$ cat src/rtl/mdu_pkg.sv
// Shared types and opcode helpers for the iterative RV32M multiply/divide unit.
package mdu_pkg;

  localparam int unsigned MduXlen = 32;

  typedef enum logic [2:0] {
    OpMul    = 3'd0,
    OpMulh   = 3'd1,
    OpMulhsu = 3'd2,
    OpMulhu  = 3'd3,
    OpDiv    = 3'd4,
    OpDivu   = 3'd5,
    OpRem    = 3'd6,
    OpRemu   = 3'd7
  } mduop_t;

  typedef enum logic [1:0] {
    StIdle = 2'd0,
    StCalc = 2'd1,
    StDone = 2'd2
  } mdu_state_t;

  typedef struct packed {
    mduop_t               mduop;
    logic [MduXlen-1:0]   opr_a;
    logic [MduXlen-1:0]   opr_b;
    logic [4:0]           rd;
  } mdu_in_t;

  function automatic logic is_div(mduop_t op);
    return op inside {OpDiv, OpDivu, OpRem, OpRemu};
  endfunction

  function automatic logic is_signed_a(mduop_t op);
    return op inside {OpMul, OpMulh, OpMulhsu, OpDiv, OpRem};
  endfunction

  function automatic logic is_signed_b(mduop_t op);
    return op inside {OpMul, OpMulh, OpDiv, OpRem};
  endfunction

endpackage

$ cat src/rtl/ex_mdu_iter_if.sv
// Request/response handshake bundle between the EX stage and the multiply/divide unit.
interface ex_mdu_iter_if
  import mdu_pkg::*;
#(
  parameter int unsigned XLEN = 32
) ();

  logic            in_valid;
  logic            in_ready;
  mduop_t          mduop;
  logic [XLEN-1:0] opr_a;
  logic [XLEN-1:0] opr_b;
  logic [4:0]      rd;
  logic            out_valid;
  logic            out_ready;
  logic [XLEN-1:0] res;
  logic [4:0]      out_rd;
  logic            busy;

  modport master (
    output in_valid, mduop, opr_a, opr_b, rd, out_ready,
    input  in_ready, out_valid, res, out_rd, busy
  );

  modport slave (
    input  in_valid, mduop, opr_a, opr_b, rd, out_ready,
    output in_ready, out_valid, res, out_rd, busy
  );

endinterface

$ cat src/rtl/mdu_iter_step.sv
// One iteration: shift-add multiply step or restoring-divide step on a 2*XLEN register.
module mdu_iter_step #(
  parameter int unsigned XLEN = 32
) (
  input  logic              is_div,
  input  logic [2*XLEN-1:0] acc,
  input  logic [XLEN-1:0]   opd,
  output logic [2*XLEN-1:0] acc_nx
);

  logic [XLEN:0] sum;
  logic [XLEN:0] rem_sh;
  logic [XLEN:0] diff;

  always_comb begin
    sum    = {1'b0, acc[2*XLEN-1:XLEN]} + {1'b0, (acc[0] ? opd : '0)};
    rem_sh = {acc[2*XLEN-1:XLEN], acc[XLEN-1]};
    diff   = rem_sh - {1'b0, opd};
    if (is_div) begin
      // Borrow means the shifted remainder is below the divisor: keep it, quotient bit 0.
      if (diff[XLEN]) acc_nx = {acc[2*XLEN-2:0], 1'b0};
      else            acc_nx = {diff[XLEN-1:0], acc[XLEN-2:0], 1'b1};
    end else begin
      acc_nx = {sum, acc[XLEN-1:1]};
    end
  end

endmodule

$ cat src/rtl/ex_mdu_iter.sv
// Iterative RV32M multiply/divide unit; MDU_ZERO_BYPASS_EN enables the zero-operand fast path.
module ex_mdu_iter
  import mdu_pkg::*;
#(
  parameter int unsigned XLEN   = 32,
  parameter int unsigned UNROLL = 1
) (
  input  logic clk,
  input  logic rst,
  input  logic flush,
  ex_mdu_iter_if.slave bus
);

  localparam int unsigned Iters = XLEN / UNROLL;
  localparam int unsigned CntW  = (Iters > 1) ? $clog2(Iters) : 1;
  localparam logic [XLEN-1:0] MinVal = {1'b1, {(XLEN-1){1'b0}}};

  if (UNROLL == 0 || (XLEN % UNROLL) != 0) begin : g_bad_unroll
    $error("UNROLL must divide XLEN");
  end

  mdu_state_t        state_q, state_d;
  mduop_t            op_q;
  logic [4:0]        rd_q;
  logic              neg_q;
  logic [CntW-1:0]   cnt_q;
  logic [2*XLEN-1:0] acc_q;
  logic [XLEN-1:0]   opd_q;
  logic [XLEN-1:0]   res_q;

  logic              accept, div_in, sign_a, sign_b, neg_in, fast;
  logic [XLEN-1:0]   a_abs, b_abs, fast_res, fix_res, quo, rem;
  logic [2*XLEN-1:0] acc_fin, prod;
  logic [2*XLEN-1:0] chain [UNROLL+1];

  assign accept = (state_q == StIdle) && bus.in_valid && !flush;
  assign div_in = is_div(bus.mduop);
  assign sign_a = is_signed_a(bus.mduop) & bus.opr_a[XLEN-1];
  assign sign_b = is_signed_b(bus.mduop) & bus.opr_b[XLEN-1];
  assign a_abs  = sign_a ? ('0 - bus.opr_a) : bus.opr_a;
  assign b_abs  = sign_b ? ('0 - bus.opr_b) : bus.opr_b;
  // Remainder takes the dividend's sign; every other result takes the product/quotient sign.
  assign neg_in = (bus.mduop inside {OpRem, OpRemu}) ? sign_a : (sign_a ^ sign_b);

  always_comb begin
    fast     = 1'b0;
    fast_res = '0;
    if (div_in) begin
      if (bus.opr_b == '0) begin
        fast     = 1'b1;
        fast_res = (bus.mduop inside {OpDiv, OpDivu}) ? '1 : bus.opr_a;
      end else if ((bus.mduop inside {OpDiv, OpRem}) && bus.opr_a == MinVal
                   && bus.opr_b == '1) begin
        fast     = 1'b1;
        fast_res = (bus.mduop == OpDiv) ? bus.opr_a : '0;
      end
`ifdef MDU_ZERO_BYPASS_EN
      else if (bus.opr_a == '0) begin
        fast = 1'b1;
      end
`endif
    end
`ifdef MDU_ZERO_BYPASS_EN
    else if (bus.opr_a == '0 || bus.opr_b == '0) begin
      fast = 1'b1;
    end
`endif
  end

  assign chain[0] = acc_q;
  for (genvar i = 0; i < UNROLL; i++) begin : g_step
    mdu_iter_step #(
      .XLEN(XLEN)
    ) u_step (
      .is_div (is_div(op_q)),
      .acc    (chain[i]),
      .opd    (opd_q),
      .acc_nx (chain[i+1])
    );
  end

  always_comb begin
    acc_fin = chain[UNROLL];
    prod    = neg_q ? ('0 - acc_fin) : acc_fin;
    quo     = acc_fin[XLEN-1:0];
    rem     = acc_fin[2*XLEN-1:XLEN];
    unique case (op_q)
      OpMul:                     fix_res = prod[XLEN-1:0];
      OpMulh, OpMulhsu, OpMulhu: fix_res = prod[2*XLEN-1:XLEN];
      OpDiv, OpDivu:             fix_res = neg_q ? ('0 - quo) : quo;
      default:                   fix_res = neg_q ? ('0 - rem) : rem;
    endcase
  end

  always_comb begin
    state_d = state_q;
    unique case (state_q)
      StIdle:  if (accept) state_d = fast ? StDone : StCalc;
      StCalc:  if (cnt_q == '0) state_d = StDone;
      StDone:  if (bus.out_ready) state_d = StIdle;
      default: state_d = StIdle;
    endcase
    if (flush) state_d = StIdle;
  end

  always_ff @(posedge clk) begin
    if (rst) state_q <= StIdle;
    else     state_q <= state_d;
  end

  always_ff @(posedge clk) begin
    if (rst) begin
      op_q  <= OpMul;
      rd_q  <= '0;
      neg_q <= 1'b0;
      cnt_q <= '0;
      acc_q <= '0;
      opd_q <= '0;
      res_q <= '0;
    end else if (flush) begin
      acc_q <= '0;
      cnt_q <= '0;
    end else if (accept) begin
      op_q  <= bus.mduop;
      rd_q  <= bus.rd;
      neg_q <= neg_in;
      cnt_q <= CntW'(Iters - 1);
      acc_q <= {{XLEN{1'b0}}, (div_in ? a_abs : b_abs)};
      opd_q <= div_in ? b_abs : a_abs;
      if (fast) res_q <= fast_res;
    end else if (state_q == StCalc) begin
      acc_q <= chain[UNROLL];
      if (cnt_q == '0) res_q <= fix_res;
      else             cnt_q <= cnt_q - CntW'(1);
    end
  end

  assign bus.in_ready  = (state_q == StIdle);
  assign bus.busy      = (state_q != StIdle);
  assign bus.out_valid = (state_q == StDone);
  assign bus.res       = res_q;
  assign bus.out_rd    = rd_q;

endmodule

$ cat src/flat_wrapper.sv
// flat-port wrapper written by rule: the top's interface ports become plain ports
module ex_mdu_iter_flat import mdu_pkg::*;
#(
  parameter int unsigned XLEN   = 32,
  parameter int unsigned UNROLL = 1
)
  (clk, rst, flush, bus_in_valid, bus_mduop, bus_opr_a, bus_opr_b, bus_rd, bus_out_ready, bus_in_ready, bus_out_valid, bus_res, bus_out_rd, bus_busy);
  ex_mdu_iter_if #(.XLEN(XLEN)) bus_i ();
  input  logic clk;
  input  logic rst;
  input  logic flush;
  input wire logic [$bits(bus_i.in_valid)-1:0] bus_in_valid;
  input wire logic [$bits(bus_i.mduop)-1:0] bus_mduop;
  input wire logic [$bits(bus_i.opr_a)-1:0] bus_opr_a;
  input wire logic [$bits(bus_i.opr_b)-1:0] bus_opr_b;
  input wire logic [$bits(bus_i.rd)-1:0] bus_rd;
  input wire logic [$bits(bus_i.out_ready)-1:0] bus_out_ready;
  output wire logic [$bits(bus_i.in_ready)-1:0] bus_in_ready;
  output wire logic [$bits(bus_i.out_valid)-1:0] bus_out_valid;
  output wire logic [$bits(bus_i.res)-1:0] bus_res;
  output wire logic [$bits(bus_i.out_rd)-1:0] bus_out_rd;
  output wire logic [$bits(bus_i.busy)-1:0] bus_busy;
  assign bus_i.in_valid = bus_in_valid;
  assign bus_i.mduop = bus_mduop;
  assign bus_i.opr_a = bus_opr_a;
  assign bus_i.opr_b = bus_opr_b;
  assign bus_i.rd = bus_rd;
  assign bus_i.out_ready = bus_out_ready;
  assign bus_in_ready = bus_i.in_ready;
  assign bus_out_valid = bus_i.out_valid;
  assign bus_res = bus_i.res;
  assign bus_out_rd = bus_i.out_rd;
  assign bus_busy = bus_i.busy;
  ex_mdu_iter #(.XLEN(XLEN), .UNROLL(UNROLL)) u_core (.clk(clk), .rst(rst), .flush(flush), .bus(bus_i));
endmodule
$ cat config.mk
export PLATFORM = asap7
export DESIGN_NAME = ex_mdu_iter_flat
export DESIGN_NICKNAME = d
export VERILOG_FILES = /design/src/rtl/mdu_pkg.sv /design/src/rtl/ex_mdu_iter_if.sv /design/src/rtl/mdu_iter_step.sv /design/src/rtl/ex_mdu_iter.sv /design/src/flat_wrapper.sv
export SDC_FILE = /design/constraint.sdc
export NUM_CORES = 1
export LEC_CHECK = 0
export ABC_AREA = 1
export ABC_CLOCK_PERIOD_IN_PS = 1280
export BUFFER_PORTS_ARGS = -buffer_cell BUFx2_ASAP7_75t_R
export CAP_MARGIN = 20
export CORE_MARGIN = 1
export CORE_UTILIZATION = 58
export CORNER = TC
export CTS_CLUSTER_SIZE = 12
export DETAILED_ROUTE_END_ITERATION = 8
export GPL_ROUTABILITY_DRIVEN = 0
export PLACE_DENSITY = 0.79
export SLEW_MARGIN = 40
export SYNTH_ARGS = -nofsm -noshare
export SYNTH_HDL_FRONTEND = slang
export SYNTH_HIERARCHICAL = 1
export SYNTH_MINIMUM_KEEP_SIZE = 0
export SYNTH_SLANG_ARGS = --single-unit
$ cat constraint.sdc
# times in ps, capacitances in fF
create_clock -name clk -period 1280 [get_ports clk]
set_input_delay 192 -clock clk [delete_from_list [all_inputs] [get_ports clk]]
set_output_delay 192 -clock clk [all_outputs]
set_load 1 [all_outputs]
$ cat asap7_excerpts/config.mk
# Excerpt of asap7/config.mk
# A value set with ?= is a default, which the design's own settings replace.
export DONT_USE_CELLS          = *x1p*_ASAP7* *xp*_ASAP7*
export DONT_USE_CELLS          += SDF* ICG*
export IO_PLACER_H             ?= M4
export IO_PLACER_V             ?= M5
export MIN_ROUTING_LAYER       ?= M2
export MIN_CLK_ROUTING_LAYER   ?= M4
export MAX_ROUTING_LAYER       ?= M7
$ cat asap7_excerpts/tech.lef
# Excerpt of asap7/lef/asap7_tech_1x_201209.lef
LAYER M1
  TYPE ROUTING ;
  DIRECTION VERTICAL ;
  PITCH 0.036 ;
  WIDTH 0.018 ;
END M1
LAYER M2
  TYPE ROUTING ;
  DIRECTION HORIZONTAL ;
  WIDTH 0.018 ;
  PITCH 0.045 0.036 ;
END M2
LAYER M3
  TYPE ROUTING ;
  DIRECTION VERTICAL ;
  PITCH 0.036 ;
  WIDTH 0.018 ;
END M3
LAYER M4
  TYPE ROUTING ;
  DIRECTION HORIZONTAL ;
  PITCH 0.048 ;
  WIDTH 0.024 ;
END M4
LAYER M5
  TYPE ROUTING ;
  DIRECTION VERTICAL ;
  PITCH 0.048 ;
  WIDTH 0.024 ;
END M5
LAYER M6
  TYPE ROUTING ;
  DIRECTION HORIZONTAL ;
  PITCH 0.064 ;
  WIDTH 0.032 ;
END M6
LAYER M7
  TYPE ROUTING ;
  DIRECTION VERTICAL ;
  PITCH 0.064 ;
  WIDTH 0.032 ;
  TYPE ROUTING ;
  DIRECTION VERTICAL ;
END M7
# Excerpt of asap7/lef/asap7sc7p5t_28_R_1x_220121a.lef
SITE asap7sc7p5t
  CLASS CORE ;
  SIZE 0.054 BY 0.270 ;
END asap7sc7p5t
$ cat asap7_excerpts/setRC.tcl
# Excerpt of asap7/setRC.tcl
# Resistance in kohm and capacitance in fF, per um of wire. Final timing uses extracted values instead.
set_layer_rc -layer M2 -resistance 4.62311E-02 -capacitance 1.84542E-01
set_layer_rc -layer M3 -resistance 3.63251E-02 -capacitance 1.53955E-01
set_layer_rc -layer M4 -resistance 2.03083E-02 -capacitance 1.89434E-01
set_layer_rc -layer M5 -resistance 1.93005E-02 -capacitance 1.71593E-01
set_layer_rc -layer M6 -resistance 1.18619E-02 -capacitance 1.76146E-01
set_layer_rc -layer M7 -resistance 1.25311E-02 -capacitance 1.47030E-01
set_wire_rc -signal -resistance 3.23151E-02 -capacitance 1.73323E-01
set_wire_rc -clock -resistance 5.13971E-02 -capacitance 1.44549E-01
$ cat asap7_excerpts/cells.lib
/* Parts of the Liberty data used for synthesis and timing (excerpt, values as in the source). It
   holds, for a selection of cell families, the type with the most total area after synthesis of run
   1. Some cells of the worst setup path after layout of run 1 are included. Some of that path's
   arcs have their delay table, with only the index points near the path's slews and loads. Units
   and nominal conditions, the same in each file, are given once. Other cells, attributes and tables
   are omitted. */
/* asap7/lib/NLDM/asap7sc7p5t_AO_RVT_TT_nldm_211120.lib.gz */
library (asap7sc7p5t_AO_RVT_TT_nldm_211120) {
  delay_model : table_lookup;
  capacitive_load_unit (1,ff);
  leakage_power_unit : "1pW";
  time_unit : "1ps";
  voltage_unit : "1V";
  input_threshold_pct_fall : 50;
  input_threshold_pct_rise : 50;
  nom_temperature : 25;
  nom_voltage : 0.7;
  output_threshold_pct_fall : 50;
  output_threshold_pct_rise : 50;
  slew_lower_threshold_pct_fall : 10;
  slew_lower_threshold_pct_rise : 10;
  slew_upper_threshold_pct_fall : 90;
  slew_upper_threshold_pct_rise : 90;
  operating_conditions (PVT_0P7V_25C) {
    process : 1;
    temperature : 25;
    voltage : 0.7;
  }
  cell (AOI21x1_ASAP7_75t_R) {
    area : 0.11664;
    leakage_power () {
      value : 126.959;
    }
    pin (Y) {
      direction : output;
      function : "(!A1 * !B) + (!A2 * !B)";
      max_capacitance : 23.04;
    }
    pin (A1) {
      direction : input;
      capacitance : 1.11252;
    }
    pin (A2) {
      direction : input;
      capacitance : 0.963289;
    }
    pin (B) {
      direction : input;
      capacitance : 1.13437;
    }
  }
}
/* asap7/lib/NLDM/asap7sc7p5t_INVBUF_RVT_TT_nldm_220122.lib.gz */
library (asap7sc7p5t_INVBUF_RVT_TT_nldm_211120) {
  lu_table_template (delay_template_7x7_x1) {
    variable_1 : input_net_transition;
    variable_2 : total_output_net_capacitance;
  }
  cell (BUFx16f_ASAP7_75t_R) {
    area : 0.32076;
    pin (Y) {
      direction : output;
      function : "A";
      max_capacitance : 737.28;
      timing () {
        related_pin : "A";
        timing_sense : positive_unate;
        timing_type : combinational;
        cell_fall (delay_template_7x7_x1) {
          index_1 ("10, 20, 40, 80");
          index_2 ("11.52, 23.04, 46.08");
          values ( \
            "22.354, 25.8161, 31.7075", \
            "26.0495, 29.5001, 35.3954", \
            "32.7554, 36.2602, 42.1733", \
            "42.3284, 46.0828, 52.1965" \
          );
        }
      }
    }
    pin (A) {
      direction : input;
      capacitance : 2.34187;
    }
  }
  cell (INVx2_ASAP7_75t_R) {
    area : 0.05832;
    pin (Y) {
      direction : output;
      function : "!A";
      max_capacitance : 92.16;
      timing () {
        related_pin : "A";
        timing_sense : negative_unate;
        timing_type : combinational;
        cell_fall (delay_template_7x7_x1) {
          index_1 ("10, 20, 40");
          index_2 ("11.52, 23.04");
          values ( \
            "23.8839, 42.5137", \
            "27.4291, 46.1422", \
            "34.7631, 53.3924" \
          );
        }
      }
    }
    pin (A) {
      direction : input;
      capacitance : 1.19281;
    }
  }
}
/* asap7/lib/NLDM/asap7sc7p5t_OA_RVT_TT_nldm_211120.lib.gz */
library (asap7sc7p5t_OA_RVT_TT_nldm_211120) {
  lu_table_template (delay_template_7x7_x1) {
    variable_1 : input_net_transition;
    variable_2 : total_output_net_capacitance;
  }
  cell (OA21x2_ASAP7_75t_R) {
    area : 0.10206;
    pin (Y) {
      direction : output;
      function : "(A1 * B) + (A2 * B)";
      max_capacitance : 92.16;
      timing () {
        related_pin : "A2";
        timing_sense : positive_unate;
        timing_type : combinational;
        cell_rise (delay_template_7x7_x1) {
          index_1 ("20, 40, 80");
          index_2 ("2.88, 5.76, 11.52");
          values ( \
            "28.7889, 35.1427, 46.9353", \
            "34.2161, 40.6171, 52.3912", \
            "41.3087, 47.7612, 59.6693" \
          );
        }
      }
    }
    pin (A1) {
      direction : input;
      capacitance : 0.554684;
    }
    pin (A2) {
      direction : input;
      capacitance : 0.584891;
    }
    pin (B) {
      direction : input;
      capacitance : 0.572654;
    }
  }
}
/* asap7/lib/NLDM/asap7sc7p5t_SEQ_RVT_TT_nldm_220123.lib */
library (asap7sc7p5t_SEQ_RVT_TT_nldm_220123) {
  cell (DFFHQNx1_ASAP7_75t_R) {
    area : 0.2916;
    leakage_power () {
      value : 229.737;
    }
    pin (QN) {
      direction : output;
      function : "IQN";
      max_capacitance : 46.08;
    }
    pin (CLK) {
      direction : input;
      capacitance : 0.474736;
    }
    pin (D) {
      direction : input;
      capacitance : 0.558822;
    }
    ff (IQN,IQNN) {
      clocked_on : "CLK";
      next_state : "!D";
    }
  }
}
/* asap7/lib/NLDM/asap7sc7p5t_SIMPLE_RVT_TT_nldm_211120.lib.gz */
library (asap7sc7p5t_SIMPLE_RVT_TT_nldm_211120) {
  lu_table_template (delay_template_7x7_x1) {
    variable_1 : input_net_transition;
    variable_2 : total_output_net_capacitance;
  }
  cell (NOR2x1_ASAP7_75t_R) {
    area : 0.08748;
    leakage_power () {
      value : 82.0628;
    }
    pin (Y) {
      direction : output;
      function : "(!A * !B)";
      max_capacitance : 46.08;
    }
    pin (A) {
      direction : input;
      capacitance : 1.00136;
    }
    pin (B) {
      direction : input;
      capacitance : 1.01718;
    }
  }
  cell (NOR2x2_ASAP7_75t_R) {
    area : 0.1458;
    pin (Y) {
      direction : output;
      function : "(!A * !B)";
      max_capacitance : 92.16;
      timing () {
        related_pin : "B";
        timing_sense : negative_unate;
        timing_type : combinational;
        cell_fall (delay_template_7x7_x1) {
          index_1 ("5, 10, 20");
          index_2 ("2.88, 5.76, 11.52");
          values ( \
            "10.0167, 14.8267, 24.2517", \
            "11.6296, 16.5004, 25.9813", \
            "14.945, 20.0166, 29.4381" \
          );
        }
      }
    }
    pin (A) {
      direction : input;
      capacitance : 1.93079;
    }
    pin (B) {
      direction : input;
      capacitance : 2.05083;
    }
  }
}
* Word level (Yosys, flattened, before mapping)
Index checks and enable logic that the tools add are counted.
W data, S select, Z words.
** Word-level totals
- Flip-flop bits (word level) :: 144
- Bits in latches :: 0
- Bits in writable memories :: 0
- Bits in read-only memories :: 0
- Input port bits :: 77
- Word-level logic and storage cells :: 105
- Memories kept :: 0
** Operators by class
- Add/sub/neg operators :: 8
- $mul :: 0
- Divide/modulo/power cells :: 0
- $lt $le $gt $ge :: 0
- Equality and inequality tests :: 22
- Shift operators :: 0
- Muxes and demuxes :: 34
- Bitwise gates (word level) :: 4
- Reduce and logical (&&, ||, !) cells :: 28
** Operators with widths (number)
- $mux W32 :: 18
- $mux W64 :: 3
- $sub A1 B32 Y32 const A :: 4
- $pmux W32 S3 :: 1
- $eq A32 B32 Y1 const B :: 2
- $sub A1 B64 Y64 const A :: 1
- $add A32 B32 Y33 :: 1
- $sub A33 B32 Y33 :: 1
- $logic_not A32 Y1 :: 1
- $eq A3 B3 Y1 const B :: 8
- $mux W5 :: 3
- $reduce_bool A2 Y1 :: 6
- $reduce_bool A4 Y1 :: 3
- $eq A3 B2 Y1 const B :: 3
- $mux W2 :: 4
- $eq A3 B1 Y1 const B :: 2
- $logic_not A3 Y1 :: 2
- $ne A2 B1 Y1 const B :: 3
- $pmux W2 S3 :: 1
- $reduce_or A3 Y1 :: 2
- $logic_not A5 Y1 :: 1
- $reduce_bool A5 Y1 :: 1
- $sub A5 B1 Y5 const B :: 1
- $logic_and A1 B1 Y1 :: 4
- 13 further kinds :: 20

* Depth between registers and ports, before layout
Gate-level depths: netlist of run 1.
- Depth in word-level cells :: 10
- Mapped depth :: 28
- Depth with buffers taken out :: 25

* By module
The synthesis of run 1 kept the hierarchy.
** Modules (own cells, without submodules)
- ex_mdu_iter :: instances 1, cells an instance 1958, area an instance 213.276 um2, sequential area each 41.990 um2
- mdu_iter_step :: instances 1, cells an instance 1198, area an instance 118.506 um2, sequential area each 0.000 um2

* Worst setup path before layout of run 1
OpenSTA, ideal clock, no wires.
- Path type :: register to register
- Start :: reg u_core.acc_q[32]
- End :: reg u_core.res_q[22] (netlist: u_core/bus.res[22])
- Setup time :: 20.9 ps
- Data arrival time :: 598.1 ps
- Required time :: 1259.1 ps
- Setup slack :: 660.9 ps
- Cell stages (with the launch flop) :: 28
- Cell sequence :: DFFHQNx1 INVx1 BUFx2 INVx1 FAx1 INVx1 NOR2x1 OAI21x1 OAI21x1 NAND2x1 AOI21x1 OAI21x1 NAND2x2 BUFx6f NOR2x1 OAI21x1 BUFx2 NOR2x1 NAND2x1 NOR2x1 NAND2x1 INVx1 AOI21x1 NOR2x1 AO21x1 NOR2x1 OAI21x1 AOI21x1
** Between the ends
- Longest elaborated chain between the ends :: 9
- Elaborated cells between the ends (all ways) :: 14
- Classes of those cells :: add/sub: 5; mux: 9
** RTL lines
- start, declared :: line ex_mdu_iter.sv:27 : logic [2*XLEN-1:0] acc_q;
- start signal, assigned :: line ex_mdu_iter.sv:128 : acc_q <= {{XLEN{1'b0}}, (div_in ? a_abs : b_abs)};
- start signal, assigned :: line ex_mdu_iter.sv:132 : acc_q <= chain[UNROLL];
- $sub A33 B32 Y33 :: line mdu_iter_step.sv:18 : diff = rem_sh - {1'b0, opd};
- $mux W64 :: line mdu_iter_step.sv:21 : if (diff[XLEN]) acc_nx = {acc[2*XLEN-2:0], 1'b0};
- $mux W64 (*) :: line mdu_iter_step.sv:19 : if (is_div) begin
- net u_core.acc_fin[33] :: line ex_mdu_iter.sv:33 : logic [2*XLEN-1:0] acc_fin, prod;
- $sub A1 B64 Y64 or $sub A1 B32 Y32 (tied branches) :: line ex_mdu_iter.sv:84, ex_mdu_iter.sv:91
- $mux W64 or $mux W32 (tied branches) :: line ex_mdu_iter.sv:84, ex_mdu_iter.sv:91
- $pmux W32 S3 (*) :: line ex_mdu_iter.sv:87 : unique case (op_q)
- $mux W32 (*) :: line ex_mdu_iter.sv:133 : if (cnt_q == '0) res_q <= fix_res;
- $mux W32 (*) :: line ex_mdu_iter.sv:131 : end else if (state_q == StCalc) begin
- $mux W32 (*) :: line ex_mdu_iter.sv:123 : end else if (accept) begin
- end signal, assigned :: line ex_mdu_iter.sv:130 : if (fast) res_q <= fast_res;
- end signal, assigned :: line ex_mdu_iter.sv:133
- end, declared :: line ex_mdu_iter.sv:29 : logic [XLEN-1:0] res_q;
The timed path passes the listed nets; every way through them passes the cells marked *. The select of a mux whose other input is x is not followed.
A chain may end at the register's enable or synchronous reset.

* Worst setup path in the final report of run 1
- Start :: reg u_core.acc_q[0]
- End :: reg u_core.res_q[23] (netlist: u_core/bus.res[23])
** Between the ends
- Longest elaborated chain between the ends :: 9
- Elaborated cells between the ends (all ways) :: 14
- Classes of those cells :: add/sub: 4; mux: 10
** RTL lines
- $mux W32 (*) :: line mdu_iter_step.sv:16 : sum = {1'b0, acc[2*XLEN-1:XLEN]} + {1'b0, (acc[0] ? opd : '0)};
- $add A32 B32 Y33 (*) :: line mdu_iter_step.sv:16
- $mux W64 (*) :: line mdu_iter_step.sv:19
- net u_core.acc_fin[52] :: line ex_mdu_iter.sv:33
- $sub A1 B64 Y64 or $sub A1 B32 Y32 (tied branches) :: line ex_mdu_iter.sv:84, ex_mdu_iter.sv:91
- $mux W64 or $mux W32 (tied branches) :: line ex_mdu_iter.sv:84, ex_mdu_iter.sv:91
- $pmux W32 S3 (*) :: line ex_mdu_iter.sv:87
- $mux W32 (*) :: line ex_mdu_iter.sv:133
- $mux W32 (*) :: line ex_mdu_iter.sv:131
- $mux W32 (*) :: line ex_mdu_iter.sv:123
Marks and branches as above.

* Use of the excerpt's cells after synthesis of run 1
** Cells by type
- DFFHQNx1 :: number 144, area 41.990 um2
- NOR2x1 :: number 453, area 39.628 um2
- AOI21x1 :: number 326, area 38.025 um2
- OA21x2 :: number 95, area 9.696 um2
- NOR2x2 :: number 32, area 4.666 um2
- INVx2 :: number 16, area 0.933 um2
- other types (38) :: number 2090, area 196.845 um2
- all cells :: number 3156, area 331.782 um2

* Cell delays on the worst setup path of the routed design of run 1
Extracted parasitics: loads include the wires, and delays are computed at the effective capacitance, not at the whole load.
** Launch
- Path type :: register to register
- Launch clock arrival :: 79.7 ps
** Arcs
- DFFHQNx1 :: timing arc CLK to QN, edges rise to rise, wire delay to the input 0.0 ps, slew at the input 14.7 ps, fanout 1, load capacitance 1.41 fF, arc delay 54.7 ps, output arrival 134.4 ps
- INVx2 :: timing arc A to Y, edges rise to fall, wire delay to the input 0.2 ps, slew at the input 24.4 ps, fanout 11, load capacitance 12.10 fF, arc delay 28.8 ps, output arrival 163.4 ps
- BUFx3 :: timing arc A to Y, edges fall to fall, wire delay to the input 2.4 ps, slew at the input 47.9 ps, fanout 10, load capacitance 13.55 fF, arc delay 43.7 ps, output arrival 209.5 ps
- BUFx16f :: timing arc A to Y, edges fall to fall, wire delay to the input 2.4 ps, slew at the input 38.9 ps, fanout 20, load capacitance 22.96 fF, arc delay 33.8 ps, output arrival 245.7 ps
- BUFx16f :: timing arc A to Y, edges fall to fall, wire delay to the input 6.1 ps, slew at the input 27.1 ps, fanout 23, load capacitance 24.04 fF, arc delay 28.7 ps, output arrival 280.5 ps
- INVx1 :: timing arc A to Y, edges fall to rise, wire delay to the input 7.3 ps, slew at the input 30.6 ps, fanout 3, load capacitance 2.82 fF, arc delay 24.5 ps, output arrival 312.3 ps
- OA21x2 :: timing arc A2 to Y, edges rise to rise, wire delay to the input 0.2 ps, slew at the input 31.5 ps, fanout 2, load capacitance 2.90 fF, arc delay 31.9 ps, output arrival 344.4 ps
- NOR2x2 :: timing arc B to Y, edges rise to fall, wire delay to the input 0.3 ps, slew at the input 18.8 ps, fanout 4, load capacitance 4.95 fF, arc delay 18.0 ps, output arrival 362.7 ps
- NAND2x1 :: timing arc B to Y, edges fall to rise, wire delay to the input 0.5 ps, slew at the input 26.4 ps, fanout 3, load capacitance 3.69 fF, arc delay 28.0 ps, output arrival 391.2 ps
- NOR2x1 :: timing arc B to Y, edges rise to fall, wire delay to the input 0.4 ps, slew at the input 41.5 ps, fanout 3, load capacitance 3.31 fF, arc delay 27.9 ps, output arrival 419.6 ps
- NAND2x1 :: timing arc B to Y, edges fall to rise, wire delay to the input 0.3 ps, slew at the input 32.0 ps, fanout 1, load capacitance 1.44 fF, arc delay 20.1 ps, output arrival 440.0 ps
- AOI21x1 :: timing arc B to Y, edges rise to fall, wire delay to the input 0.2 ps, slew at the input 24.0 ps, fanout 2, load capacitance 2.60 fF, arc delay 17.4 ps, output arrival 457.6 ps
- (+3 left out)
- OAI21x1 :: timing arc B to Y, edges fall to rise, wire delay to the input 1.0 ps, slew at the input 52.1 ps, fanout 7, load capacitance 9.86 fF, arc delay 40.1 ps, output arrival 563.6 ps
- NOR2x1 :: timing arc B to Y, edges rise to fall, wire delay to the input 3.6 ps, slew at the input 97.5 ps, fanout 2, load capacitance 2.27 fF, arc delay 33.5 ps, output arrival 600.7 ps
- NAND2x1 :: timing arc A to Y, edges fall to rise, wire delay to the input 0.2 ps, slew at the input 37.4 ps, fanout 2, load capacitance 2.37 fF, arc delay 28.7 ps, output arrival 629.5 ps
- NOR2x1 :: timing arc B to Y, edges rise to fall, wire delay to the input 0.3 ps, slew at the input 32.6 ps, fanout 5, load capacitance 5.85 fF, arc delay 33.6 ps, output arrival 663.4 ps
- NOR2x1 :: timing arc B to Y, edges fall to rise, wire delay to the input 0.9 ps, slew at the input 50.1 ps, fanout 1, load capacitance 1.18 fF, arc delay 20.0 ps, output arrival 684.3 ps
- NOR2x1 :: timing arc A to Y, edges rise to fall, wire delay to the input 0.1 ps, slew at the input 36.4 ps, fanout 2, load capacitance 1.67 fF, arc delay 21.9 ps, output arrival 706.2 ps
- AND2x2 :: timing arc B to Y, edges fall to fall, wire delay to the input 0.1 ps, slew at the input 30.8 ps, fanout 1, load capacitance 1.14 fF, arc delay 27.2 ps, output arrival 733.5 ps
- NOR2x1 :: timing arc A to Y, edges fall to rise, wire delay to the input 0.1 ps, slew at the input 9.9 ps, fanout 1, load capacitance 1.06 fF, arc delay 12.4 ps, output arrival 745.9 ps
- NOR2x1 :: timing arc A to Y, edges rise to fall, wire delay to the input 0.1 ps, slew at the input 18.5 ps, fanout 1, load capacitance 1.40 fF, arc delay 15.7 ps, output arrival 761.7 ps
- OAI21x1 :: timing arc B to Y, edges fall to rise, wire delay to the input 0.1 ps, slew at the input 20.6 ps, fanout 1, load capacitance 1.11 fF, arc delay 11.3 ps, output arrival 773.2 ps
- NAND2x1 :: timing arc B to Y, edges rise to fall, wire delay to the input 0.1 ps, slew at the input 23.1 ps, fanout 1, load capacitance 1.30 fF, arc delay 13.0 ps, output arrival 786.3 ps
- AOI21x1 :: timing arc A2 to Y, edges fall to rise, wire delay to the input 0.2 ps, slew at the input 18.4 ps, fanout 1, load capacitance 0.68 fF, arc delay 13.5 ps, output arrival 800.0 ps
** At the end point
- Data arrival time :: 800.1 ps
- Required time :: 1344.8 ps
- Setup slack :: 544.7 ps

==> results of run 1 <==
final cells by class:
| cell class | count | area share |
|---|---|---|
| well taps | 176 | 0.0148 |
| clock buffers | 18 | 0.0166 |
| inverters | 453 | 0.0584 |
| multi-input cells | 2389 | 0.736 |
| flip-flops and latches | 144 | 0.121 |
| repair buffers | 151 | 0.0434 |
| clock inverters | 14 | 0.00977 |
per-stage QoR:
step	setup WS [ps]	utilization	area (um2)	cells	hold slack, ps
final	545	0.610	346	3345	65.1
after global routing	523	0.610	346	3345	66.4
after CTS	530	0.606	343	3337	64.5
after detailed placement	529	0.589	334	3305	64.6
after global placement	533	0.585	332	3295	62.1
after floorplan	661	-	332	3156	58.7
where the power goes:
group | leakage [uW] | internal (uW) | switching (uW)
sequential | 0.0319 | 141 | 2.02
combinational | 0.285 | 98.6 | 173
clock | 0.0116 | 105 | 78.1
total | 0.328 | 345 | 254
final timing paths:
kind | endpoint | depth (start not counted) | startpoint
max | u_core/bus.res[23] | 26 | u_core/acc_q[0]
min | u_core/acc_q[13] | 1 | u_core/acc_q[13]
max reg2reg | u_core/bus.res[23] | 26 | u_core/acc_q[0]
min reg2reg | u_core/acc_q[13] | 1 | u_core/acc_q[13]
layer usage:
metal	vias up	GRT usage	wire [um]
M7	-	0	0
M2	14600	0.349	2920
M3	2125	0.320	4320
M5	2	0.0541	440
M1	10100	-	-
M6	0	0	3
M4	194	0.0470	1290
placed cells by master, fill, tap and decap left out, drive strengths merged, types with 3 or more instances in the layout:
cell type	count
OR3	22
AO22	19
AOI22	16
CKINVDC	8
NAND2	420
XNOR2	45
INV	459
NAND3	50
AND4	8
OR2	10
OR4	3
BUF	169
AOI211	6
OA21	95
AND2	149
NOR2	485
AOI221	6
AND3	46
OAI22	6
NOR3	22
AOI21	326
OAI21	320
DFFHQN	144
AO21	209
XOR2	117
sequential cells by signal (all words and copies together), names as in the netlist:
name / flops
u_core/acc_q: 64
u_core/bus.out_rd: 5
u_core/bus.res: 32
u_core/cnt_q: 5
u_core/neg_q: 1
u_core/op_q: 3
u_core/opd_q: 32
u_core/state_q: 2
worst reg2reg max path, stage by stage (launching register included):
cell and delay, ps:
DFFHQNx1 55, INVx2 29, BUFx3 46, BUFx16f 36, BUFx16f 35, INVx1 32, OA21x2 32, NOR2x2 18
NAND2x1 28, NOR2x1 28, NAND2x1 20, AOI21x1 18, INVx1 19, AND3x1 28, OAI21x1 18, OAI21x1 41
NOR2x1 37, NAND2x1 29, NOR2x1 34, NOR2x1 21, NOR2x1 22, AND2x2 27, NOR2x1 12, NOR2x1 16
OAI21x1 11, NAND2x1 13, AOI21x1 14
cell families after synthesis:
family          Yosys count
simple gates           1215
compound gates         1009
buf+inv                 623
xor+xnor                162
flops                   144
fa+ha+maj                 3
==> flow_summary.toml, run 1 <==
[setup_path]
critPathBufInv = 6
cp.required_ps = 1345
crit_type = "reg -> reg"
r2r_slack_ps = 545
max_stage_delay_ps = 55
end_kind = "flip-flop"
path_max_fanout = 23
startpoint_type = "flip-flop"
critical-path-top-delay-family = "simple AND/OR/NAND/NOR gates"
cpMaxStageDelayCell = "DFFHQNx1"
cp.arrival_ps = 800
cpMostUsedCell = "NOR2x1"

[cts]
cts_resized = 0
htreeDepth = 4
cts_tree = "done"
cts.sinks = 144
clkSlewWorstSetupHoldPaths_ps = 15
hold_buffers = 0
cts_setup_buffers = 0
cts-root-buf = "BUFx8"
insertion_delay_ps = 83
numCtsBuffers = 17
clockBufferDepth = 2

[floorplanning]
die_y_um = 25.9
floorplan.die_area_um2 = 672
io_pins = 117
dieWidth_um = 25.9
placementRows = 88
core_area_um2 = 567
start_util = 0.585

[synthesis]
synth-xor-area-share = 0.0784
ys_seq_area_frac = 0.127
ys_seq_elements = 144
ys_warn_count = 34
yosysMostFrequentCell = "NOR2x1"
synthSimpleGateAreaFrac = 0.349
ys_async_sr_fraction = 0
ys_types = 44
yosysTopAreaCellShare = 0.127
synth_comb_area_leader = "simple AND/OR/NAND/NOR gates"
ys.flop_type = "DFFHQNx1"
syn_area_um2 = 332
yosys.area.top_type = "DFFHQNx1"
synth_common_cells = "NOR2x1, INVx1, NAND2x1"
synthCells = 3156
post_synth.cell_area_avg_um2 = 0.105
synthTopCellsByArea = "DFFHQNx1, NOR2x1, AOI21x1, OAI21x1, NAND2x1"
synth_compound_area_frac = 0.338
synth_fp_nets = 3235
synthAdderAreaFrac = 0.00163

[pwr]
ir_worst_vdd_mv = 1.22
cellLeakagePower_uw = 0.328
p_total_uw = 599
p_per_area_nw_per_um2 = 1730

[timing]
max_freq_ghz = 1.36
period_minus_slack_ps = 735
slew_violations = 0
max_slew_margin = 0.357
skew_ps = 8.18
finalSetupViolCount = 0
worstMarginPinSlew_ps = 206
rsz0062_at_grt = "false"
hold_viol = 0
fin_setup_tns_ps = 0
period_share = 0.574

[global_route]
grt_overflow = 0
grt_max_degree = 97
grt.total_usage = 0.158
grt_pass1_vias = 24300
grt_first_pass_wirelength_um = 13300

[layout]
syn_to_final_growth_pct = 4.30
finalNetCount = 3235
multi_input_area_um2 = 255
drive_above_1_share = 0.218
seqCellArea_um2 = 42.0
n_antenna_cell = 0
fillers = 2911

[routing]
drc = 0
via_per_inst = 8.07
wl_per_cell_um = 2.68
wl_um = 8960
ant_nets = 0
drtIter0Drc = 424
drt_pass1_iterations = 4
vias = 27000

[placement]
hpwl_um = 7410
port_buffers = 116

[hold_path]
hold_path.class = "reg -> reg"

[run_status]
status = "complete, no violations"

[flow_run]
cap_violations = 0
(Power assumes the default switching activity.)
==> run 2, diff against run 1 <==
Settings changed: ABC_AREA 1 to 0, ABC_CLOCK_PERIOD_IN_PS 1280 to 750.
Clock period 1280 ps to 750 ps, I/O delays scaled along.
==> run 2 against run 1 <==
  * Sequential power up 71%
  * Die area decreased by 8.9%
  * Area after synthesis shrank 9.6%
  * Sequential cell count stayed put
  * Critical path type unchanged
  * Non-clock buffer count up 87
  * Highest routed layer unchanged
==> flow_summary.toml, run 2 <==
[floorplanning]
placementRows = 83
die_y_um = 24.7
io_pins = 117
floorplan.die_area_um2 = 612
core_area_um2 = 508
dieWidth_um = 24.7
start_util = 0.590

[synthesis]
synth_fp_nets = 2718
syn_area_um2 = 300
synthCells = 2639
ys.flop_type = "DFFHQNx1"
synth_common_cells = "INVx1, AND2x2, AO21x1"
synthTopCellsByArea = "DFFHQNx1, XNOR2x2, AND2x2, AO21x1, OA21x2"
yosys.area.top_type = "DFFHQNx1"
ys_warn_count = 34
ys_seq_area_frac = 0.140
ys_seq_elements = 144
ys_types = 54
yosysMostFrequentCell = "INVx1"
post_synth.cell_area_avg_um2 = 0.114
ys_async_sr_fraction = 0
yosysTopAreaCellShare = 0.140

[routing]
wl_per_cell_um = 3.22
dr_wl_m4_um = 1570
drt_pass1_iterations = 5
via_per_inst = 9.42
route.m3.wl_um = 4410
ant_nets = 0
drtIter0Drc = 953
drc = 0
wl_um = 9230
wl_m2_um = 2740
vias = 27000

[setup_path]
cpMaxStageDelayCell = "OR4x2"
end_kind = "flip-flop"
cp.arrival_ps = 811
critPathBufInv = 5
max_stage_delay_ps = 62
cp.required_ps = 823
worstPathCellList = "INVx1, INVx1, AND2x2, FAx1, INVx1, MAJx2, AO211x2, OAI21x1, AO221x2, AO31x2, XOR2x2, BUFx12f, AND3x1, OR3x1, BUFx3, OR2x2, OR4x2, OA21x2, AO21x1, OA31x2, AO221x1, AND2x2"
path_max_fanout = 13
startpoint_type = "flip-flop"
critical-path-top-delay-family = "compound AO/OA/AOI/OAI gates"
crit_start = "u_core/acc_q[31]"
reg2reg_from = "u_core/acc_q[31]"
crit_type = "reg -> reg"
cpMostUsedCell = "INVx1"

[pwr]
p_total_uw = 985
comb_power_share = 0.448
power.share.clock = 0.303
swShare = 0.368
p_per_area_nw_per_um2 = 3110
p_int_uw = 622
ir_worst_vdd_mv = 1.96
cellLeakagePower_uw = 0.329
power.switching_uw = 363
power_frac_seq = 0.249

[timing]
fin_setup_tns_ps = 0
worstMarginPinSlew_ps = 188
skew_ps = 16.6
period_minus_slack_ps = 738
slew_violations = 0
finalSetupViolCount = 0
period_share = 0.984
hold_viol = 0
max_slew_margin = 0.412
max_freq_ghz = 1.35

[hold_path]
hold_start = "bus_out_ready"
hold_path.class = "in -> reg"

[layout]
seqCellArea_um2 = 42.0
final_common_cell = "INVx1"
finalNetCount = 2770
largest_reg_flops = 64
fillers = 2615
n_antenna_cell = 0
regMostFlops = "u_core/acc_q"
drive_above_1_share = 0.456
final_cells = 2870
multi_input_area_um2 = 231
post-route-util = 0.624
final_cell_mix = "INVx1, AND2x2, AO21x1"
syn_to_final_growth_pct = 5.73
fin_area_um2 = 317

[global_route]
grt_first_pass_wirelength_um = 13300
grt.total_usage = 0.174
grt_max_degree = 86
grt_pass1_vias = 23200
grt_overflow = 0

[placement]
hpwl_um = 7230
placed_area_um2 = 306
port_buffers = 116
place_inst = 2813

[cts]
insertion_delay_ps = 90
cts_tree = "done"
clockBufferDepth = 2
cts.sinks = 144
htreeDepth = 4
cts-root-buf = "BUFx8"
numCtsBuffers = 17
clkSlewWorstSetupHoldPaths_ps = 14

[flow_run]
cap_violations = 0

[run_status]
status = "complete, no violations"
[run 2: cell count changes after synthesis, sizes merged, moves of 54 or more]
cell   previous run  this run
NAND2           420       100
NOR2            485        92
XNOR2            45       174
OR4               3        77
AO221             2        56
AOI21           326        52
OAI21           320        49
OR2              10        68
OR3              22       168
OA21             95       163
AND2            149       229
OA211             2       114
INV             453       250
[run 2: metrics by stage]
| stage | worst slack, ps | hold slack (ps) |
|---|---|---|
| after floorplan | -47.6 | 56.4 |
| after global placement | 20.6 | 58.4 |
| after detailed placement | 14.6 | 58.7 |
| after CTS | 6.74 | 47.7 |
| after global routing | -0.686 | 47.0 |
| final | 11.8 | 51.9 |
[run 2: cells by family (layout without fill, tap and decap cells)]
group | count (synthesis) | in the layout | synth area share
AOI/OAI and AO/OA | 806 | 806 | 0.324
xor gates and xnor gates | 243 | 243 | 0.130
adders and majority gates | 41 | 41 | 0.0184
buffers and inverters | 455 | 520 | 0.0909
DFF | 144 | 144 | 0.140
and+or+nand+nor | 950 | 950 | 0.296
[run 2: repair_timing]
action                                  4_1_cts  5_1_grt
setup buffers                                 0       15
endpoints found under the setup margin        0       16
hold buffers                                  0        0
gates resized for setup                       0       14
[run 2: power by group through the flow]
stage / logic (uW) / clock network, uW / registers [uW]
global placement: 414 / 0 / 252
CTS: 419 / 298 / 245
global route: 450 / 307 / 245
detailed placement: 417 / 0 / 252
finish: 441 / 299 / 245
floorplan: 356 / 0 / 250
[run 2: cell type report]
type / instances / area share
multi-input combinational: 2040 / 0.728
inverter: 250 / 0.0350
clock inverter: 11 / 0.00492
tap: 166 / 0.0153
sequential: 144 / 0.132
timing repair buffer: 238 / 0.0655
clock buffer: 21 / 0.0191
[run 2: path summary, 6_finish.rpt]
kind | cells after the start | end | slack [ps]
max | 22 | u_core/bus.res[20] | 12
max reg2reg | 22 | u_core/bus.res[20] | 12
min reg2reg | 1 | u_core/opd_q[0] | 59
min | 3 | u_core/state_q[1] | 52
[run 2: per-layer routing]
| metal | GRT usage | part of all wire |
|---|---|---|
| M3 | 0.350 | 0.48 |
| M2 | 0.369 | 0.30 |
| M4 | 0.0698 | 0.17 |
| M5 | 0.0598 | 0.050 |
| M7 | 0 | 0 |
| M6 | 0.00385 | 0.0049 |
[run 2: tightest hold or removal path, cell delays in order]
cell	delay [ps]
BUFx2	14
OR3x1	17
AOI21x1	10
==> run 3, diff against run 2 <==
Settings changed: CTS_BUF_LIST from default to BUFx8_ASAP7_75t_R.
==> run 3 against run 2 <==
  * Die area unchanged
  * Critical endpoint is now u_core/bus.res[22]
  * Worst hold slack improved by 7.3 ps
  * Non-clock buffer count shrank 5
  * Power decreased by 10%
  * Setup slack lost 1.5 ps
  * Clock-buffer cell count is 2 lower
  * Via count up 0.25%
  * Sequential cell count unchanged
  * Critical path type unchanged
  * First-iteration DRC count up 1.2%
  * Wire length down 0.11%
==> flow_summary.toml, run 3 (synthesis gave the netlist of run 2 again) <==
[run_status]
status = "complete, no violations"

[routing]
vias = 27100
drtIter0Drc = 964
wl_um = 9220
wl_per_cell_um = 3.22
drc = 0
via_per_inst = 9.46
ant_nets = 0
drt_pass1_iterations = 5

[timing]
max_freq_ghz = 1.35
slew_violations = 0
fin_setup_tns_ps = 0
max_slew_margin = 0.412
finalSetupViolCount = 0
worstMarginPinSlew_ps = 188
period_minus_slack_ps = 740
period_share = 0.986
skew_ps = 10.1
hold_viol = 0

[cts]
htreeDepth = 4
cts.sinks = 144
hold_buffers = 0
numCtsBuffers = 17
insertion_delay_ps = 73
clkSlewWorstSetupHoldPaths_ps = 19
clockBufferDepth = 2
cts-root-buf = "BUFx8"
cts_tree = "done"

[layout]
final_cells = 2865
n_antenna_cell = 0
post-route-util = 0.618
finalNetCount = 2765
final_common_cell = "INVx1"
seqCellArea_um2 = 42.0
multi_input_area_um2 = 231
largest_reg_flops = 64
fillers = 2648
fin_area_um2 = 314
final_cell_mix = "INVx1, AND2x2, AO21x1"
drive_above_1_share = 0.454
regMostFlops = "u_core/acc_q"
syn_to_final_growth_pct = 4.70

[setup_path]
crit_type = "reg -> reg"
path_max_fanout = 25
cp.required_ps = 807
cp.arrival_ps = 796
r2r_slack_ps = 10
end_kind = "flip-flop"
startpoint_type = "flip-flop"
reg2reg_from = "u_core/acc_q[31]"
crit_start = "u_core/acc_q[31]"

[global_route]
grt_first_pass_wirelength_um = 13300
grt_max_degree = 86
grt.total_usage = 0.174
grt_overflow = 0
grt_pass1_vias = 23100

[pwr]
ir_worst_vdd_mv = 1.26
power.switching_uw = 347
p_int_uw = 534
cellLeakagePower_uw = 0.323
power.share.clock = 0.226
p_per_area_nw_per_um2 = 2810
comb_power_share = 0.498
swShare = 0.394
power_frac_seq = 0.276

[placement]
place_inst = 2813
hpwl_um = 7230
port_buffers = 116
placed_area_um2 = 306

[floorplanning]
dieWidth_um = 24.7
placementRows = 83
floorplan.die_area_um2 = 612
core_area_um2 = 508
io_pins = 117
die_y_um = 24.7
start_util = 0.590

[hold_path]
hold_start = "u_core/opd_q[0]"
hold_path.class = "reg -> reg"

[flow_run]
cap_violations = 0
[run 3: layout make-up]
type | instances | share of cell area
multi-input combinational | 2040 | 0.735
sequential | 144 | 0.134
timing repair buffer | 233 | 0.0647
inverter | 250 | 0.0353
tap | 166 | 0.0154
clock buffer | 19 | 0.0106
clock inverter | 13 | 0.00539
[run 3: power groups by stage]
stage	logic (uW)	registers, uW	clock network, uW
after floorplan	356	250	0
after global placement	414	252	0
after detailed placement	417	252	0
after CTS	419	244	198
after global routing	447	243	206
final	439	244	199
[run 3: stage by stage]
step / setup slack [ps] / total power [uW] / hold WS (ps)
final: 10.3 / 882 / 59.2
after CTS: 7.77 / 860 / 59.4
after global routing: -0.487 / 897 / 61.7
after detailed placement: 14.6 / 669 / 58.7
after global placement: 20.6 / 666 / 58.4
after floorplan: -47.6 / 606 / 56.4
[run 3: path summary, 6_finish.rpt]
kind | cells after the start | to
hold / removal | 1 | u_core/opd_q[0]
setup reg to reg | 22 | u_core/bus.res[22]
hold reg to reg | 1 | u_core/opd_q[0]
setup / recovery | 22 | u_core/bus.res[22]
[run 3: metal layers]
| layer | track usage | vias to the layer above | routed length, um | part of all wire |
|---|---|---|---|---|
| M1 | - | 9579 | - | - |
| M7 | 0 | - | 0 | 0 |
| M3 | 0.351 | 2907 | 4400 | 0.48 |
| M2 | 0.369 | 14200 | 2700 | 0.29 |
| M4 | 0.0705 | 405 | 1630 | 0.18 |
| M6 | 0.00385 | 0 | 40 | 0.0043 |
| M5 | 0.0563 | 35 | 456 | 0.049 |
[run 3: worst max-delay path, cell delays in order (launching register included)]
cell and delay, ps:
DFFHQNx1 55, INVx1 17, INVx1 14, AND2x2 26
FAx1 28, INVx1 17, MAJx2 33, AO211x2 28
OAI21x1 23, AO221x2 46, AO31x2 34, XOR2x2 41
BUFx12f 29, AND4x1 21, OR3x2 43, OR4x1 55
BUFx3 27, OA31x2 36, AOI21x1 29, AO32x1 31
AO21x1 21, OA222x2 35, OA211x2 27
[run 3: repair_timing]
| action | CTS | global route |
|---|---|---|
| setup buffers | 0 | 12 |
| endpoints found under the hold margin | 0 | 0 |
| gates resized for setup | 0 | 8 |
| setup endpoints to repair | 0 | 11 |
